<file path="src/rtl/fetch_pkg.sv">
// Shared types and constants for the instruction-fetch stage.
package fetch_pkg;

  typedef enum logic [1:0] {
    S_FETCH = 2'd0,
    S_WAIT  = 2'd1,
    S_EXEC  = 2'd2
  } fetch_state_e;

  localparam int INSTR_W  = 32;
  localparam int PC_STEP  = 4;
  localparam int OFFSET_W = 8;

endpackage

</file>
<file path="src/rtl/pc_next_calc.sv">
// Combinational next-PC selection: sequential PC+4 or PC+4 plus a signed word offset.
module pc_next_calc
  import fetch_pkg::*;
(
  input  logic [INSTR_W-1:0]  pc,
  input  logic [OFFSET_W-1:0] offset,
  input  logic                flowselect,
  output logic [INSTR_W-1:0]  next_pc
);

  logic [INSTR_W-1:0] seq_pc;
  logic [INSTR_W-1:0] rel_bytes;

  assign seq_pc = pc + INSTR_W'(PC_STEP);

  // Word offset to byte offset: sign-extend, then scale by 4. Wrap-around is intended.
  assign rel_bytes = {{(INSTR_W - OFFSET_W - 2){offset[OFFSET_W-1]}}, offset, 2'b00};

  assign next_pc = flowselect ? (seq_pc + rel_bytes) : seq_pc;

endmodule

</file>
<file path="src/rtl/pc_fetch_unit.sv">
// Instruction-fetch stage: PC register, busywait IMEM handshake, one-cycle decode window.
// Optional busywait timeout flag is built when FETCH_TIMEOUT_EN is defined.
module pc_fetch_unit
  import fetch_pkg::*;
#(
  parameter logic [INSTR_W-1:0] RESET_PC       = 32'h0000_0000,
  parameter int                 TIMEOUT_CYCLES = 255
) (
  input  logic                clk,
  input  logic                rst_n,
  input  logic                flowselect,
  input  logic [OFFSET_W-1:0] offset,
  input  logic                stall,
  input  logic [INSTR_W-1:0]  imem_readdata,
  input  logic                imem_busywait,
  output logic [INSTR_W-1:0]  pc,
  output logic [INSTR_W-1:0]  imem_address,
  output logic                imem_read,
  output logic [INSTR_W-1:0]  instruction,
  output logic                instr_valid,
  output logic                fetch_timeout
);

  fetch_state_e       state, next_state;
  logic               load_instr;
  logic               load_pc;
  logic [INSTR_W-1:0] next_pc;

  pc_next_calc u_pc_next_calc (
    .pc         (pc),
    .offset     (offset),
    .flowselect (flowselect),
    .next_pc    (next_pc)
  );

  // NOTE: every output of a combinational block gets a default first, so no path infers a latch.
  always_comb begin
    next_state = state;
    load_instr = 1'b0;
    load_pc    = 1'b0;
    unique case (state)
      S_FETCH, S_WAIT: begin
        if (!imem_busywait) begin
          load_instr = 1'b1;
          next_state = S_EXEC;
        end else begin
          next_state = S_WAIT;
        end
      end
      S_EXEC: begin
        if (!stall) begin
          load_pc    = 1'b1;
          next_state = S_FETCH;
        end
      end
      default: next_state = S_FETCH;
    endcase
  end

  // NOTE: sequential state uses non-blocking assignments so every register samples pre-edge values.
  always_ff @(posedge clk or negedge rst_n) begin
    if (!rst_n) begin
      state       <= S_FETCH;
      pc          <= RESET_PC;
      instruction <= '0;
    end else begin
      state <= next_state;
      if (load_pc)    pc          <= next_pc;
      if (load_instr) instruction <= imem_readdata;
    end
  end

  assign imem_address = pc;
  assign instr_valid  = (state == S_EXEC);
  // Read request follows the registered state but is forced low while reset is asserted.
  assign imem_read    = rst_n && (state != S_EXEC);

`ifdef FETCH_TIMEOUT_EN
  localparam int CNT_W = ($clog2(TIMEOUT_CYCLES + 1) > 8) ? $clog2(TIMEOUT_CYCLES + 1) : 8;

  logic [CNT_W-1:0] wait_cnt;
  logic [CNT_W-1:0] wait_cnt_inc;
  logic             timeout_q;

  assign wait_cnt_inc = (&wait_cnt) ? wait_cnt : wait_cnt + CNT_W'(1);

  // The flag only reports; the fetch keeps waiting for the memory.
  always_ff @(posedge clk or negedge rst_n) begin
    if (!rst_n) begin
      wait_cnt  <= '0;
      timeout_q <= 1'b0;
    end else if (state == S_WAIT) begin
      wait_cnt <= (next_state == S_WAIT) ? wait_cnt_inc : '0;
      if (wait_cnt_inc == CNT_W'(TIMEOUT_CYCLES)) timeout_q <= 1'b1;
    end
  end

  assign fetch_timeout = timeout_q;
`else
  assign fetch_timeout = 1'b0;
`endif

endmodule

</file>
<file path="config.mk">
export PLATFORM = asap7
export DESIGN_NAME = pc_fetch_unit
export DESIGN_NICKNAME = d
export VERILOG_FILES = /design/src/rtl/fetch_pkg.sv /design/src/rtl/pc_next_calc.sv /design/src/rtl/pc_fetch_unit.sv
export SDC_FILE = /design/constraint.sdc
export NUM_CORES = 1
export LEC_CHECK = 0
export BUFFER_PORTS_ARGS = -buffer_cell BUFx2_ASAP7_75t_R
export CAP_MARGIN = 0
export CORE_UTILIZATION = 50
export CORNER = BC
export CTS_CLUSTER_DIAMETER = 8
export DETAILED_ROUTE_END_ITERATION = 12
export PLACE_DENSITY_LB_ADDON = 0.05
export SYNTH_ARGS = -nofsm -noshare
export SYNTH_HDL_FRONTEND = slang
export SYNTH_SLANG_ARGS = --single-unit
</file>
<file path="constraint.sdc">
# times in ps, capacitances in fF
create_clock -name clk -period 830 [get_ports clk]
set_input_delay 166 -clock clk [delete_from_list [all_inputs] [get_ports clk]]
set_output_delay 166 -clock clk [all_outputs]
set_load 1 [all_outputs]
</file>
-- Yosys cells after proc, flatten, opt, wreduce, memory -nomap -nowiden
Index checks and enable logic that the tools add are counted.
- bits in registers: 66
- bits in latches: 0
- bits in writable memories: 0
- bits in read-only memories: 0
- output and inout bits: 99
- logic and storage cells: 20
- memories kept: 0
- $add $sub $neg: 2
- multiply operators: 0
- divide/modulo/power cells: 0
- magnitude comparators: 0
- equality and inequality tests: 4
- shifts and indexed selects: 0
- multiplexer cells: 8
- bitwise logic cells: 0
- reductions and logical operators: 3
- operator list (cell ; count):
    $add 32x3->32 const B ; 1
    $add 32x32->32 ; 1
    $mux 32 ; 1
    $mux 1 ; 4
    $mux 2 ; 2
    $ne 2x2->1 const B ; 2
    $pmux 2 s2 ; 1
    $eq 2x1->1 const B ; 1
    $eq 2x2->1 const B ; 1
    $logic_not 2->1 ; 1
    $reduce_or 2->1 ; 1
    $logic_and 1x1->1 ; 1

-- Longest topological paths before layout
Gate-level depths: netlist (run 1).
- word-level depth: 3
- gate-level depth with buffers: 16
- gate-level depth less buffers: 15

-- By module
From an unflattened synthesis (run 1), not the netlist that was laid out.
- cells, all modules: 784
- area, all modules: 97.453 µm²
- by module, submodules not included (module ; times used ; cells an instance ; area an instance (µm²)):
    pc_next_calc ; 1 ; 458 ; 51.380
    pc_fetch_unit ; 1 ; 326 ; 46.073

-- Worst setup path before layout (run 1)
OpenSTA, ideal clock, no wires.
- path kind: input to register
- from: in offset[0]
- to: reg pc[26], in the netlist imem_address[26]
- data arrival time: 445.2 ps
- data required time: 815.3 ps
- path slack: 370.1 ps
- cell stages on the path: 15
- buffers on the path: 0
- cell sequence: AND2x2 FAx1 INVx1 OR4x1 AO33x2 AND2x2 OAI22x1 OR4x1 AND3x1 OA21x2 OA21x2 XNOR2x2 NAND2x1 XNOR2x2 OA21x2
- cells in the longest elaborated chain, start to end: 2
- RTL lines (element ; RTL line ; source):
    from (decl) ; pc_fetch_unit.sv:12 ; input logic [OFFSET_W-1:0] offset,
    $add 32x32->32 ; pc_next_calc.sv:19 ; assign next_pc = flowselect ? (seq_pc + rel_bytes) : seq_pc;
    $mux 32 ; pc_next_calc.sv:19 ;
    to (signal assigned) ; pc_fetch_unit.sv:68 ; if (load_pc) pc <= next_pc;
    to (decl) ; pc_fetch_unit.sv:16 ; output logic [INSTR_W-1:0] pc,
No other way between the ends.
A chain may end at the register's enable or synchronous reset.

-- Worst setup path after layout (run 1)
- from: in offset[7]
- to: reg pc[28], in the netlist imem_address[28]
Same word-level chain as after synthesis.

==> results of run 1 <==
==> cell usage after synthesis, types with 2 or more instances <==
cell type	instances
XNOR2x2_ASAP7_75t_R	59
AOI211x1_ASAP7_75t_R	13
OR4x1_ASAP7_75t_R	20
AOI21x1_ASAP7_75t_R	13
NAND2x1_ASAP7_75t_R	40
XNOR2x1_ASAP7_75t_R	2
INVx1_ASAP7_75t_R	85
OA21x2_ASAP7_75t_R	37
OAI21x1_ASAP7_75t_R	8
NAND3x1_ASAP7_75t_R	2
AND4x1_ASAP7_75t_R	15
AOI22x1_ASAP7_75t_R	3
OA211x2_ASAP7_75t_R	12
OAI22x1_ASAP7_75t_R	2
BUFx4f_ASAP7_75t_R	2
XOR2x2_ASAP7_75t_R	3
NOR3x1_ASAP7_75t_R	2
OA31x2_ASAP7_75t_R	6
OR3x1_ASAP7_75t_R	38
AO22x1_ASAP7_75t_R	2
AO32x1_ASAP7_75t_R	8
OA33x2_ASAP7_75t_R	2
AO221x1_ASAP7_75t_R	2
OR2x2_ASAP7_75t_R	19
AND3x1_ASAP7_75t_R	36
AO31x2_ASAP7_75t_R	2
NOR2x1_ASAP7_75t_R	59
BUFx2_ASAP7_75t_R	80
DFFASRHQNx1_ASAP7_75t_R	64
AO21x1_ASAP7_75t_R	66
OA22x2_ASAP7_75t_R	4
OR5x1_ASAP7_75t_R	4
AND2x2_ASAP7_75t_R	31
==> sequential cells by signal, summed over array words and instances (netlist names) <==
| register | count |
|---|---|
| imem_address | 30 |
| state | 2 |
| instruction | 32 |
==> routing by layer <==
metal  vias to the layer above  GRT usage
M2                        3891     0.2266
M3                         421     0.1961
M5                           0    0.03846
M7                           -          0
M6                           0          0
M1                        2719          -
M4                         104    0.02462
==> power groups by stage <==
stage | sequential, uW | combinational, uW | clock (uW)
3_5_place_dp | 229 | 560 | 0
4_1_cts | 226 | 562 | 87.2
5_1_grt | 230 | 587 | 90.6
6_report | 226 | 561 | 85.0
3_3_place_gp | 228 | 557 | 0
2_1_floorplan | 190 | 518 | 0
==> through the flow <==
stage                     total power, uW  setup WS [ps]  instance area [sq um]  hold slack, ps
after global routing                907.4          282.0                  102.4           45.90
after CTS                           875.4          298.5                  102.4           44.94
after global placement              784.5          251.7                  100.6           44.38
after floorplan                     708.3          370.1                  93.56           42.36
after detailed placement            788.9          247.4                  100.6           44.88
final                               872.5          288.9                  102.4           45.20
==> logic make-up after synthesis <==
logic type	count (synthesis)	synth area share
adders and majority gates	2	0.003700
DFF	64	0.2677
xor gates and xnor gates	64	0.1136
AOI/OAI and AO/OA	184	0.2342
and+or+nand+nor	268	0.2693
buffers and inverters	169	0.1105
other	2	0.0009653
==> final cells by class <==
class	instances	area [sq um]
Fill cell	1018	74.81
Multi-Input combinational cell	518	56.32
Sequential cell	64	24.26
Timing Repair Buffer	142	10.41
Inverter	85	3.718
Tie cell	69	3.018
Tap cell	98	2.858
Clock buffer	9	0.9185
Clock inverter	7	0.8602
==> worst max-delay path by stage <==
stage | from | endpoint | slack (ps) | cells after the start
after global placement | offset[7] | imem_address[28] | 252 | 15
after CTS | offset[7] | imem_address[28] | 298 | 15
after detailed placement | offset[7] | imem_address[28] | 247 | 15
final | offset[7] | imem_address[28] | 289 | 15
after floorplan | offset[0] | imem_address[26] | 370 | 15
after global routing | offset[7] | imem_address[28] | 282 | 15
==> worst max-delay path: stages <==
cell                 delay (ps)
BUFx2_ASAP7_75t_R            62
INVx1_ASAP7_75t_R            30
BUFx3_ASAP7_75t_R            34
AND3x1_ASAP7_75t_R           24
OAI21x1_ASAP7_75t_R           7
OA211x2_ASAP7_75t_R          31
OR5x1_ASAP7_75t_R            33
OA31x2_ASAP7_75t_R           22
OR3x1_ASAP7_75t_R            28
AO21x1_ASAP7_75t_R           21
AO21x1_ASAP7_75t_R           17
XNOR2x2_ASAP7_75t_R          19
NAND2x1_ASAP7_75t_R           9
XNOR2x2_ASAP7_75t_R          25
AO21x1_ASAP7_75t_R           13
==> summary.txt, run 1 <==
Synthesis
  • Number of instances in the synthesized netlist: 753
  • Largest cells by area after synthesis: DFFASRHQNx1_ASAP7_75t_R (27%), XNOR2x2_ASAP7_75t_R (10%), BUFx2_ASAP7_75t_R (6.4%)
  • Fraction of synthesized cell area taken by the top area cell type: 0.2677
  • Syn Area/Cell: 0.1204 sq um
  • Main flop type after synthesis: DFFASRHQNx1_ASAP7_75t_R
  • Cell area after synthesis: 90.63 sq um
  • Share of the yosys chip area belonging to registers: 0.2677
  • Count of yosys warnings during synthesis: 1
  • Number of distinct standard cells referenced by the synthesized netlist: 45
  • Register bit total from synthesis: 64
  • Leading area contributor after synthesis: DFFASRHQNx1_ASAP7_75t_R
  • Synth async-reset ratio: 1.000

Place
  • HPWL after detailed placement: 1480 um
  • Global placer's final weighted congestion: 0.5543
  • Total placed cells including tap cells: 976
  • Count of buffers inserted at the top-level ports: 138

Worst hold path
  • Worst min-delay path startpoint: imem_address[30]
  • Number of instances on the worst hold path: 1
  • Hold Crit Class: reg2reg
  • Hold path endpoint: imem_address[30]

Power and ir drop
  • Sw Ratio: 0.4375
  • Leakage power: 0.05767 uW
  • Combinational power share: 0.643
  • Portion of total power attributed to sequential cells: 0.259
  • Clock share of power: 0.097
  • Internal power: 490.8 uW
  • Worst vdd ir: 1.697 mV
  • Total power per unit cell area: 8524 nW/um^2
  • Power dissipated by switching net loads: 381.7 uW

Timing
  • Final clock skew: 3.602 ps
  • Final count of hold timing violations: 0
  • RSZ-0062 raised after global routing: no
  • Total setup violations reported at the end of the flow: 0
  • Maximum frequency from static timing analysis: 1848 MHz
  • Max-slew violation total from the final report: 0
  • Final total negative setup slack: 0 ps
  • Min cycle time layout: 541.1 ps
  • Normalized max-slew margin: 0.3132
  • Share of the clock period used by the worst path after layout: 0.6519
  • Worst slew pin tran: 219.8 ps

Die
  • Die outline area: 239.1 sq um
  • Top-level I/O count: 144
  • Std cell rows: 49
  • Horizontal die dimension: 15.46 um
  • Core footprint: 177.2 sq um
  • Initial cell density of the core: 0.5115
  • Height of the die: 15.46 um

Routing
  • Highest routed layer: M5
  • Routed len/inst: 2.014 um
  • M2 Wirelength: 774 um
  • Total routed wirelength: 1998 um
  • Remaining antenna violation count after routing: 0
  • Routed length on M4: 154 um
  • DR DRC count: 0
  • Detailed router's first-iteration violation count: 186
  • Count of vias placed by the detailed router: 7135
  • Total M3 wirelength after detailed routing: 962 um
  • Routed via count divided by cell count: 7.193
  • Total iterations of the first detailed-routing run: 3

Setup path
  • Crit path capture type: flop
  • CP startpoint kind: input port
  • Highest net fanout along the worst path: 66
  • Reg2reg end: imem_address[27]
  • R2R depth: 13
  • Worst endpoint required time: 864 ps
  • Slack of the worst reg-to-reg path: 327 ps
  • Critical setup path kind: in2reg
  • Data arrival time of the critical path: 575 ps
  • R2r startpoint: imem_address[2]

Layout
  • Most common cell after layout, fill and taps aside: BUFx2_ASAP7_75t_R
  • Share of post-route cells with drive strength above 1: 0.3803
  • Layout Area Growth over Synthesis: 12.95%
  • Count of antenna diodes in the layout: 0
  • Final layout net count: 935
  • Highest-count cells in the layout ignoring fill and taps: BUFx2_ASAP7_75t_R (138), INVx1_ASAP7_75t_R (85), AO21x1_ASAP7_75t_R (66)
  • Final Instance Count excl. Fillers: 992
  • Final core utilization: 0.5778

Global routing
  • Global-route congestion overflow total: 0
  • Number of global-route vias before repair: 6582
  • Global-route wire length before repair: 3180 um
  • Pin count of the biggest net entering global routing: 67
  • Tot GR Track Use: 0.09940

Clock network
  • Post-cts gate resize count: 0
  • Number of buffers created by CTS: 9
  • H-Tree Level Count: 3
  • Worst-path clk slew: 20 ps
  • Number of buffers inserted for hold repair after clock tree synthesis: 0
  • CTS sink cnt: 64
  • Clock tree from TritonCTS: done
  • Root buf cell: BUFx4_ASAP7_75t_R
  • Clock latency at the later pin of the worst-skew pair: 49 ps
  • Number of buffers added for setup after CTS: 0
  • Clock buffer depth: 2

Run status
  • Outcome: completed

Flow run
  • Max-cap violations: 0
Note: power is estimated with default switching activity, not from simulation.
==> inputs of run 2 (changes only) <==
Settings changed: ABC_AREA set to 1.
Clock period 830 ps to 483 ps, I/O delays scaled along.
==> summary.txt, run 2 <==
Synthesis
  • Number of instances in the synthesized netlist: 910
  • Number of distinct standard cells referenced by the synthesized netlist: 35
  • Most numerous cell in the Yosys netlist: NOR2x1_ASAP7_75t_R
  • Commonest cells in the netlist: NOR2x1_ASAP7_75t_R (153), INVx1_ASAP7_75t_R (131), NAND2x1_ASAP7_75t_R (98)
  • Syn Area/Cell: 0.1151 sq um
  • Leading area contributor after synthesis: DFFASRHQNx1_ASAP7_75t_R
  • Synth async-reset ratio: 1.000
  • Cell area after synthesis: 104.8 sq um
  • Fraction of synthesized cell area taken by the top area cell type: 0.2316
  • Count of yosys warnings during synthesis: 1
  • Largest cells by area after synthesis: DFFASRHQNx1_ASAP7_75t_R (23%), NOR2x1_ASAP7_75t_R (13%), NAND2x1_ASAP7_75t_R (8.2%)
  • Register bit total from synthesis: 64
  • Main flop type after synthesis: DFFASRHQNx1_ASAP7_75t_R
  • Share of the yosys chip area belonging to registers: 0.2316

Layout
  • Final layout net count: 1108
  • Most common cell after layout, fill and taps aside: NOR2x1_ASAP7_75t_R
  • Highest-count cells in the layout ignoring fill and taps: NOR2x1_ASAP7_75t_R (152), BUFx2_ASAP7_75t_R (138), INVx1_ASAP7_75t_R (131)
  • Total area of multi-input combinational cells: 68.99 sq um
  • Layout fillers: 1278
  • Summed area of non-filler cells in the final layout: 118.3 sq um
  • Layout Area Growth over Synthesis: 12.97%
  • Area taken by flip-flops and latches: 24.26 sq um
  • Share of post-route cells with drive strength above 1: 0.2737
  • Register ranked first by flip-flop count: instruction
  • Number of flip-flops under the largest register name: 32
  • Count of antenna diodes in the layout: 0

Power and ir drop
  • Leakage power: 0.06054 uW
  • Worst vdd ir: 3.519 mV
  • Combinational power share: 0.716
  • Clock share of power: 0.083
  • Power dissipated by switching net loads: 999.3 uW
  • Total power per unit cell area: 16220 nW/um^2
  • Portion of total power attributed to sequential cells: 0.201
  • Sw Ratio: 0.5205
  • Internal power: 920.6 uW

Place
  • Count of buffers inserted at the top-level ports: 138
  • Global placer's final weighted congestion: 0.5962
  • Placed Area: 116.2 sq um
  • HPWL after detailed placement: 1974 um
  • Worst slack after detailed placement: 117.4 ps

Routing
  • Detailed router's first-iteration violation count: 104
  • Count of vias placed by the detailed router: 7787
  • Routed via count divided by cell count: 6.639
  • Routed len/inst: 2.058 um
  • DR DRC count: 0
  • Total routed wirelength: 2414 um
  • Total iterations of the first detailed-routing run: 4
  • Remaining antenna violation count after routing: 0

Setup path
  • Worst endpoint required time: 519 ps
  • Cells traversed along the worst timing path: NOR2x2, NAND2x2, NOR2x2, NAND2x2, NOR2x2, NAND2x1, NAND2x2, XOR2x2, NOR2x1, NAND2x1, NOR2x1, NOR2x1, NAND2x1, NOR3x1, OAI21x1, AOI21x1
  • Critical setup path kind: reg2reg
  • Data arrival time of the critical path: 407 ps
  • Crit path capture type: flop
  • CP startpoint kind: flop
  • Slowest Stage Delay on Critical Path: 64 ps
  • Crit path max-delay cell type: DFFASRHQNx1_ASAP7_75t_R
  • Highest net fanout along the worst path: 8

Die
  • Top-level I/O count: 144
  • Initial cell density of the core: 0.5077
  • Die outline area: 271.4 sq um
  • Horizontal die dimension: 16.47 um
  • Std cell rows: 53
  • Core footprint: 206.3 sq um
  • Height of the die: 16.47 um

Timing
  • Max-slew violation total from the final report: 0
  • Final worst hold slack: 48.74 ps
  • Final clock skew: 3.587 ps
  • Min cycle time layout: 370.9 ps
  • Normalized max-slew margin: 0.3269
  • RSZ-0062 raised after global routing: no
  • Post-layout worst setup margin: 112.1 ps
  • Final count of hold timing violations: 0
  • Total setup violations reported at the end of the flow: 0
  • Share of the clock period used by the worst path after layout: 0.7680
  • Final total negative setup slack: 0 ps
  • Worst slew pin tran: 215.4 ps
  • Maximum frequency from static timing analysis: 2696 MHz

Clock network
  • Number of buffers inserted for hold repair after clock tree synthesis: 0
  • CTS sink cnt: 64
  • Clock latency at the later pin of the worst-skew pair: 48 ps
  • Worst-path clk slew: 20 ps
  • Number of buffers created by CTS: 9
  • Clock buffer depth: 2
  • Post-cts gate resize count: 0
  • H-Tree Level Count: 3
  • Number of buffers added for setup after CTS: 0
  • Clock tree from TritonCTS: done
  • Root buf cell: BUFx4_ASAP7_75t_R

Global routing
  • Global-route wire length before repair: 3719 um
  • Number of global-route vias before repair: 7237
  • Tot GR Track Use: 0.1096
  • Global-route congestion overflow total: 0
  • Pin count of the biggest net entering global routing: 66

Run status
  • Outcome: completed

Worst hold path
  • Hold Crit Class: reg2reg

Flow run
  • Max-cap violations: 0
## run 2: cell types whose count changed after synthesis, sizes merged, moves of 17 or more
cell / delta
AND3: -32
INV: +55
XOR2: +43
NAND3: +21
NAND2: +75
OR2: -18
XNOR2: -59
OA21: -17
OR3: -39
AOI21: +42
OR4: -20
OAI21: +62
NOR2: +105
## run 2: worst max-delay path, delay by kind of cell (launching register included)
kind / cells / cell delay [ps]
simple gates: 13 / 230
flops: 1 / 64
xor+xnor: 1 / 32
compound gates: 2 / 21
## run 2: power by group through the flow
stage                     Sequential (uW)  Clock, uW  Combinational [uW]
final                                 386        160                1370
after global routing                  392        168                1440
after CTS                             387        162                1380
after detailed placement              392          0                1380
after global placement                392          0                1380
after floorplan                       349          0                1230
## run 2: routing by layer
layer	track usage	wire length, um	vias up
M6	0	0	0
M1	-	-	3057
M3	0.2308	1221	412
M4	0.02443	193	82
M7	0	0	-
M2	0.2480	917	4236
M5	0.02853	80	0
## run 2: final cells by class
cell class	count	share of cell area
sequential	64	0.2050
clock buffer	10	0.009733
inverter	140	0.05310
tie	69	0.02550
tap	106	0.02612
timing repair buffer	143	0.08920
clock inverter	6	0.008377
multi-input combinational	635	0.5830
## run 2: kinds of logic (layout without fill, tap and decap cells)
kind of cell               Yosys count  count (layout)  synth area share
and+or+nand+nor                    347             347            0.3361
AOI/OAI and AO/OA                  238             238            0.2451
buffers and inverters              209             299            0.1095
DFF                                 64              64            0.2316
xor gates and xnor gates            48              48           0.07363
adders and majority gates            2               2          0.003201
other                                2              69         0.0008351
## run 2: path summary, 6_finish.rpt
path                             startpoint          endpoint  slack (ps)  depth (start not counted)
max                         imem_address[2]  imem_address[31]         112                         16
min                        imem_address[12]  imem_address[12]          49                          1
max reg2reg                 imem_address[2]  imem_address[31]         112                         16
min reg2reg                imem_address[12]  imem_address[12]          49                          1
max in group asynchronous             rst_n    instruction[4]         348                          2
min in group asynchronous             rst_n   imem_address[3]          76                          2
## run 2: metrics by stage
step                      power (uW)    util  instances
after floorplan                 1574       -        977
after global placement          1769  0.5632       1157
after detailed placement        1770  0.5632       1157
after CTS                       1931  0.5736       1173
after global routing            2003  0.5736       1173
final                           1920  0.5736       1173
==> inputs of run 3 (changes only) <==
Settings changed: ABC_AREA 1 to 0.
Clock period 483 ps to 337 ps, I/O delays scaled along.
==> summary.txt, run 3 (same netlist as run 1, synthesis figures left out) <==
Clock network
  • Clock buffer depth: 2
  • Number of buffers inserted for hold repair after clock tree synthesis: 0
  • Root buf cell: BUFx4_ASAP7_75t_R
  • Clock tree from TritonCTS: done
  • Number of buffers created by CTS: 9
  • Worst-path clk slew: 19 ps
  • CTS sink cnt: 64
  • Clock latency at the later pin of the worst-skew pair: 49 ps
  • H-Tree Level Count: 3

Die
  • Height of the die: 15.46 um
  • Initial cell density of the core: 0.5115
  • Die outline area: 239.1 sq um
  • Top-level I/O count: 144
  • Std cell rows: 49
  • Core footprint: 177.2 sq um
  • Horizontal die dimension: 15.46 um

Layout
  • Count of antenna diodes in the layout: 0
  • Summed area of non-filler cells in the final layout: 117.2 sq um
  • Register ranked first by flip-flop count: instruction
  • Highest-count cells in the layout ignoring fill and taps: BUFx2_ASAP7_75t_R (138), BUFx3_ASAP7_75t_R (134), INVx1_ASAP7_75t_R (84)
  • Final layout net count: 1085
  • Area taken by flip-flops and latches: 24.26 sq um
  • Most common cell after layout, fill and taps aside: BUFx2_ASAP7_75t_R
  • Final core utilization: 0.6617
  • Number of flip-flops under the largest register name: 32
  • Share of post-route cells with drive strength above 1: 0.4789
  • Layout Area Growth over Synthesis: 29.36%
  • Total area of multi-input combinational cells: 56.89 sq um
  • Final Instance Count excl. Fillers: 1142
  • Layout fillers: 995

Setup path
  • R2R depth: 14
  • CP startpoint kind: flop
  • Reg2reg end: imem_address[30]
  • Slack of the worst reg-to-reg path: -50 ps
  • Worst endpoint required time: 371 ps
  • Highest net fanout along the worst path: 7
  • First element of the critical path: imem_address[3]
  • R2r startpoint: imem_address[3]
  • CP Capture Point: imem_address[30]
  • Critical setup path kind: reg2reg
  • Crit path capture type: flop
  • Data arrival time of the critical path: 421 ps

Power and ir drop
  • Leakage power: 0.07365 uW
  • Worst vdd ir: 4.998 mV
  • Post-layout power: 2552 uW
  • Total power per unit cell area: 21760 nW/um^2

Timing
  • Post-layout worst setup margin: -50.24 ps
  • Final total negative setup slack: -673.0 ps
  • Final clock skew: 4.122 ps
  • Normalized max-slew margin: 0.5865
  • Share of the clock period used by the worst path after layout: 1.149
  • Min cycle time layout: 387.2 ps
  • RSZ-0062 raised after global routing: yes
  • Worst slew pin tran: 132.3 ps
  • Final count of hold timing violations: 0
  • Max-slew violation total from the final report: 0
  • Maximum frequency from static timing analysis: 2582 MHz
  • Total setup violations reported at the end of the flow: 22

Routing
  • DR DRC count: 0
  • Total routed wirelength: 2182 um
  • Detailed router's first-iteration violation count: 165
  • Count of vias placed by the detailed router: 7646
  • Remaining antenna violation count after routing: 0
  • Total iterations of the first detailed-routing run: 4
  • Routed len/inst: 1.911 um
  • Routed via count divided by cell count: 6.695

Flow run
  • Max-cap violations: 0

Run status
  • Outcome: finished, violations left
  • Failing checks: setup timing

Place
  • HPWL after detailed placement: 1706 um
  • Global placer's final weighted congestion: 0.5943
  • Count of buffers inserted at the top-level ports: 138
  • Total placed cells including tap cells: 1109
  • Placed Area: 113.1 sq um

Global routing
  • Pin count of the biggest net entering global routing: 46
  • Global-route wire length before repair: 3499 um
  • Number of global-route vias before repair: 7180
  • Global-route congestion overflow total: 0
  • Tot GR Track Use: 0.1105

Worst hold path
  • Hold Crit Class: in2async
run 3: cell types whose count changed in the layout (fill, tap and decap cells not counted), sizes merged, moves of 43 or more:
cell / before / now
BUF: 153 / 301
NOR2: 164 / 59
NAND2: 115 / 40
OAI21: 70 / 8
XNOR2: 2 / 61
INV: 144 / 91
XOR2: 46 / 3
run 3: per-layer routing:
| layer | routed length [um] | share of wire | global-route usage | vias to the layer above |
|---|---|---|---|---|
| M5 | 103 | 0.047 | 0.03778 | 0 |
| M6 | 0 | 0 | 0 | 0 |
| M3 | 1074 | 0.49 | 0.2240 | 447 |
| M4 | 182 | 0.083 | 0.02380 | 102 |
| M1 | - | - | - | 3017 |
| M7 | 0 | 0 | 0 | - |
| M2 | 821 | 0.38 | 0.2522 | 4080 |
run 3: worst min path at each step:
stage / startpoint / end / cells past startpoint
2_1_floorplan: imem_address[30] / imem_address[30] / 1
3_3_place_gp: imem_address[30] / imem_address[30] / 1
3_5_place_dp: imem_address[30] / imem_address[30] / 1
4_1_cts: rst_n / imem_address[22] / 1
5_1_grt: rst_n / imem_address[22] / 1
6_report: rst_n / imem_address[22] / 1
run 3: layout make-up:
class                      count  share of cell area
multi-input combinational    518              0.4853
timing repair buffer         292              0.2107
tap                           98             0.02438
clock inverter                 7            0.007337
tie                           69             0.02574
inverter                      85             0.03184
sequential                    64              0.2069
clock buffer                   9            0.007835
run 3: report_power, final:
part / switching [uW] / internal [uW]
Combinational: 826 / 1040
Sequential: 76.3 / 398
Clock: 133 / 78.8
Total: 1030 / 1520
run 3: worst max-delay path, stage by stage, from the launching register on:
cell                     delay (ps)
DFFASRHQNx1_ASAP7_75t_R          51
OR5x1_ASAP7_75t_R                40
OR3x2_ASAP7_75t_R                33
BUFx6f_ASAP7_75t_R               17
OR3x1_ASAP7_75t_R                26
OR3x1_ASAP7_75t_R                24
XNOR2x2_ASAP7_75t_R              23
OR3x1_ASAP7_75t_R                23
OA22x2_ASAP7_75t_R               20
OR3x1_ASAP7_75t_R                25
OA211x2_ASAP7_75t_R              23
AO21x1_ASAP7_75t_R               19
AOI21x1_ASAP7_75t_R              10
OA21x2_ASAP7_75t_R               18
XNOR2x1_ASAP7_75t_R              15
run 3: what timing repair did:
item                                    CTS  global route
setup buffers                            11             7
endpoints found under the setup margin   23            24
hold endpoints to repair                  0             0
resized for setup                        10             8
pin swaps                                62            41
run 3: per-stage QoR:
| step | setup slack, ps | hold WS, ps |
|---|---|---|
| finish | -50.24 | 25.15 |
| global route | -57.32 | 23.65 |
| CTS | -48.97 | 25.53 |
| detailed placement | -53.59 | 44.57 |
| global placement | -48.59 | 43.92 |
| floorplan | -66.00 | 42.36 |
